File: src/rtl/cache_arbiter.sv
// Round-robin arbiter sharing one cacheline adaptor between the I-cache
// and D-cache; one line transaction in flight at a time.
module cache_arbiter #(
    parameter int ADDR_W = 32,
    parameter int LINE_W = 256
) (
    input  logic              clk,
    input  logic              reset_n,
    input  logic              i_read_i,
    input  logic [ADDR_W-1:0] i_address_i,
    output logic [LINE_W-1:0] i_line_o,
    output logic              i_resp_o,
    input  logic              d_read_i,
    input  logic              d_write_i,
    input  logic [ADDR_W-1:0] d_address_i,
    input  logic [LINE_W-1:0] d_line_i,
    output logic [LINE_W-1:0] d_line_o,
    output logic              d_resp_o,
    output logic              mem_read_o,
    output logic              mem_write_o,
    output logic [ADDR_W-1:0] mem_address_o,
    output logic [LINE_W-1:0] mem_line_o,
    input  logic [LINE_W-1:0] mem_line_i,
    input  logic              mem_resp_i
);

    typedef enum logic [1:0] {
        IDLE,
        SERVE_I,
        SERVE_D
    } state_t;

    localparam logic [ADDR_W-1:0] ALIGN = ~ADDR_W'(LINE_W / 8 - 1);

    state_t            state_q, state_d;
    logic              last_d_q, last_d_d;
    logic [ADDR_W-1:0] addr_q, addr_d;
    logic              wr_q, wr_d;
    logic [LINE_W-1:0] wline_q, wline_d;

    logic i_pend;
    logic d_pend;

    always_ff @(posedge clk or negedge reset_n) begin
        if (!reset_n) begin
            state_q  <= IDLE;
            last_d_q <= 1'b0;
            addr_q   <= '0;
            wr_q     <= 1'b0;
            wline_q  <= '0;
        end else begin
            state_q  <= state_d;
            last_d_q <= last_d_d;
            addr_q   <= addr_d;
            wr_q     <= wr_d;
            wline_q  <= wline_d;
        end
    end

    always_comb begin
        state_d       = state_q;
        last_d_d      = last_d_q;
        addr_d        = addr_q;
        wr_d          = wr_q;
        wline_d       = wline_q;
        i_pend        = i_read_i;
        // read and write together is malformed; treat D as idle
        d_pend        = d_read_i ^ d_write_i;
        mem_read_o    = 1'b0;
        mem_write_o   = 1'b0;
        mem_address_o = '0;
        mem_line_o    = '0;
        i_resp_o      = 1'b0;
        i_line_o      = '0;
        d_resp_o      = 1'b0;
        d_line_o      = '0;

        unique case (state_q)
            IDLE: begin
                if (d_pend && (!i_pend || !last_d_q)) begin
                    state_d  = SERVE_D;
                    last_d_d = 1'b1;
                    addr_d   = d_address_i;
                    wr_d     = d_write_i;
                    wline_d  = d_write_i ? d_line_i : '0;
                end else if (i_pend) begin
                    state_d  = SERVE_I;
                    last_d_d = 1'b0;
                    addr_d   = i_address_i;
                    wr_d     = 1'b0;
                    wline_d  = '0;
                end
            end
            SERVE_I, SERVE_D: begin
                mem_read_o    = !wr_q;
                mem_write_o   = wr_q;
                mem_address_o = addr_q & ALIGN;
                mem_line_o    = wr_q ? wline_q : '0;
                if (mem_resp_i) begin
                    state_d = IDLE;
                    if (state_q == SERVE_I) begin
                        i_resp_o = 1'b1;
                        i_line_o = wr_q ? '0 : mem_line_i;
                    end else begin
                        d_resp_o = 1'b1;
                        d_line_o = wr_q ? '0 : mem_line_i;
                    end
                end
            end
            default: state_d = IDLE;
        endcase
    end

endmodule

File: config.mk
export PLATFORM = asap7
export DESIGN_NAME = cache_arbiter
export DESIGN_NICKNAME = d
export VERILOG_FILES = /design/src/rtl/cache_arbiter.sv
export SDC_FILE = /design/constraint.sdc
export NUM_CORES = 1
export LEC_CHECK = 0
export ABC_AREA = 0
export BUFFER_PORTS_ARGS = -buffer_cell BUFx2_ASAP7_75t_R
export CAP_MARGIN = 20
export CELL_PAD_IN_SITES_DETAIL_PLACEMENT = 0
export CELL_PAD_IN_SITES_GLOBAL_PLACEMENT = 2
export CORE_AREA = 1.5 1.5 46.3 46.5
export CORNER = TC
export CTS_CLUSTER_SIZE = 30
export DETAILED_ROUTE_END_ITERATION = 16
export DIE_AREA = 0 0 47.8 48
export PLACE_DENSITY = 0.58
export SETUP_SLACK_MARGIN = 5.0
export SYNTH_ARGS = -nofsm -noshare
export SYNTH_HDL_FRONTEND = slang
export SYNTH_SLANG_ARGS = --single-unit
File: constraint.sdc
# times in ps, capacitances in fF
create_clock -name clk -period 250 [get_ports clk]
set_input_delay 25 -clock clk [delete_from_list [all_inputs] [get_ports clk]]
set_output_delay 25 -clock clk [all_outputs]
set_load 5 [all_outputs]
==> results.json <==
{
  "fp.dieW_um": 47.8,
  "startpoint": "state_q[1]",
  "postPlaceCellArea_sq_um": 396,
  "power_leakage_nw": 542,
  "hp-class": "in -> async",
  "hpwlAfterDp_um": 16700,
  "async_flop_share_pct": 100,
  "skew_ps": 12.4,
  "required_ps": 225,
  "post-route-drc-count": 0,
  "start_util_pct": 12.8,
  "crit_path_top_delay_cell": "DFFASRHQNx1",
  "cp-start-kind": "register",
  "dp_cells": 3953,
  "layout_commonest_cell": "BUFx2",
  "cp.arrival_ps": 361,
  "grt_pass1_wl_um": 25000,
  "max_stage_delay_ps": 67,
  "fin_nets": 5166,
  "hold_violations": 0,
  "drv_slew": 0,
  "cts_buffer_depth": 3,
  "final_cell_mix": "1979 x BUFx2, 287 x DFFASRHQNx1, 287 x TIEHIx1",
  "setup-tns-final_ps": -109899,
  "violations": "negative setup slack",
  "drive_gt1_share_pct": 74.6,
  "cts.sinks": 287,
  "first_iter_violations": 647,
  "areaGrowthSynthToFinish_pct": 97.1,
  "synth-main-ff-cell": "DFFASRHQNx1",
  "total_power_mw": 9.54,
  "ys_types": 21,
  "status": "finished, violations left",
  "wl_per_cell_um": 3.97,
  "dr.pass1.iters": 4,
  "ys_seq_area_share_pct": 42.3,
  "p_per_area_nw_per_um2": 18800,
  "clock_latency_ps": 86,
  "io_buffers": 1370,
  "grt_overflow": 0,
  "crit_buf_inv": 5,
  "layout_setup_ws_ps": -136,
  "synth_area_sq_um": 257,
  "cts_buffers": 20,
  "r2r-start": "state_q[0]",
  "cpMostUsedCell": "BUFx6f",
  "ant_nets": 0,
  "grt_max_degree": 57,
  "grt_use_total_pct": 9.73,
  "setup_viol": 1081,
  "max_freq_ghz": 2.59,
  "design_area_sq_um": 508,
  "place_ws_ps": -54.0,
  "wirelength_um": 19900,
  "fp-row-count": 166,
  "period_minus_slack_ps": 386,
  "final-instance-count-excl-fill": 5014,
  "cts_tree": "done",
  "critical_path.cell_chain": "BUFx3, AND3x1, BUFx12, BUFx6f, BUFx24, AND3x4, BUFx6f",
  "dieArea_sq_um": 2290,
  "ys_seq_elements": 287,
  "ir_worst_vdd_mv": 5.87,
  "cp_top_family": "buffers and inverters",
  "htreeDepth": 1,
  "final_util_pct": 25.3,
  "n_antenna_cell": 0,
  "worstPathMaxFanout": 23,
  "grt_pass1_vias": 27800,
  "slew_headroom_pct": 40.5,
  "fin_hold_ws_ps": 7.72,
  "via_count": 32900,
  "io_pins": 1386,
  "drv_cap": 0,
  "via_per_inst": 6.57,
  "timing.final.crit_share_pct": 154,
  "fp.dieH_um": 48,
  "worst_slew_pin_slew_ps": 191,
  "critPathKind": "reg -> out",
  "coreArea_sq_um": 2010,
  "synthCells": 1944,
  "yosys_warnings": 1,
  "avgSynthCellArea_sq_um": 0.132,
  "routabilityCongestion": 0.738,
  "clk_pin_slew_ps": 17,
  "cts_root_buf": "BUFx16f",
  "end_kind": "output port",
  "rsz0062_at_grt": "true"
}
-- flip-flops by register name, indices dropped and copies added (netlist names) --
signal / flops
wline_q: 256
addr_q: 27
state_q: 2
last_d_q: 1
wr_q: 1
-- worst paths after layout --
path,slack (ps),to,cells after the start
worst min register to register,70,wline_q[76],2
max in group asynchronous,116,wline_q[72],5
worst min-delay path,8,wline_q[193],4
min in group clk,11,addr_q[9],4
worst max register to register,-50,wline_q[147],7
worst max-delay path,-136,i_line_o[107],7
-- metal layers --
layer  routed length, um  track usage, %
M7                     3               0
M6                   143           0.678
M5                  1720            5.09
M4                  3080            7.20
M3                  7630            15.6
M2                  7340            20.5
-- where the power goes --
group	leakage, nW	switching [mW]	internal [mW]
logic	481	3.38	2.64
clock network	17.0	0.586	0.892
registers	44.1	0.207	1.83
-- cell type report --
type	instances	area, sq um
tie	292	12.8
inverter	261	11.4
sequential	287	109
fill	9128	1500
clock inverter	8	1.39
timing repair buffer	2544	217
multi-input combinational	1178	134
tap	416	12.1
clock buffer	28	9.74
-- repair_timing --
item,in CTS,in global routing
cloned,15,9
pin swaps,4,8
setup buffers,6,9
hold buffers,803,183
endpoints found under the setup margin,1084,1085
gates resized for setup,523,310
endpoints found under the hold margin,421,183
-- synth_stat cells, types with 3 or more instances --
cell type / n / area [sq um]
OA31x2: 27 / 5.90
BUFx2: 207 / 15.1
OA21x2: 3 / 0.306
NAND2x1: 29 / 2.54
AO22x2: 210 / 30.6
OAI21x1: 3 / 0.350
AO22x1: 46 / 6.04
BUFx3: 9 / 0.787
INVx1: 261 / 11.4
DFFASRHQNx1: 287 / 109
NOR2x1: 29 / 2.54
AND2x2: 311 / 27.2
AND3x1: 514 / 45.0
-- logic make-up (layout without fill, tap and decap cells) --
kind of cell           Yosys count  count (layout)  synth area share [%]
AO/OA/AOI/OAI                  291             291                  16.9
XOR/XNOR                         2               2                 0.125
buffers and inverters          477            2841                  10.6
flip-flops                     287             287                  42.3
other                            2             292                0.0340
AND/OR/NAND/NOR                885             885                  30.1
-- worst min-delay path, delay by kind of cell --
kind                   cells  cell delay, ps
buffers and inverters      4              86
Power figures use the tool's default switching activity.
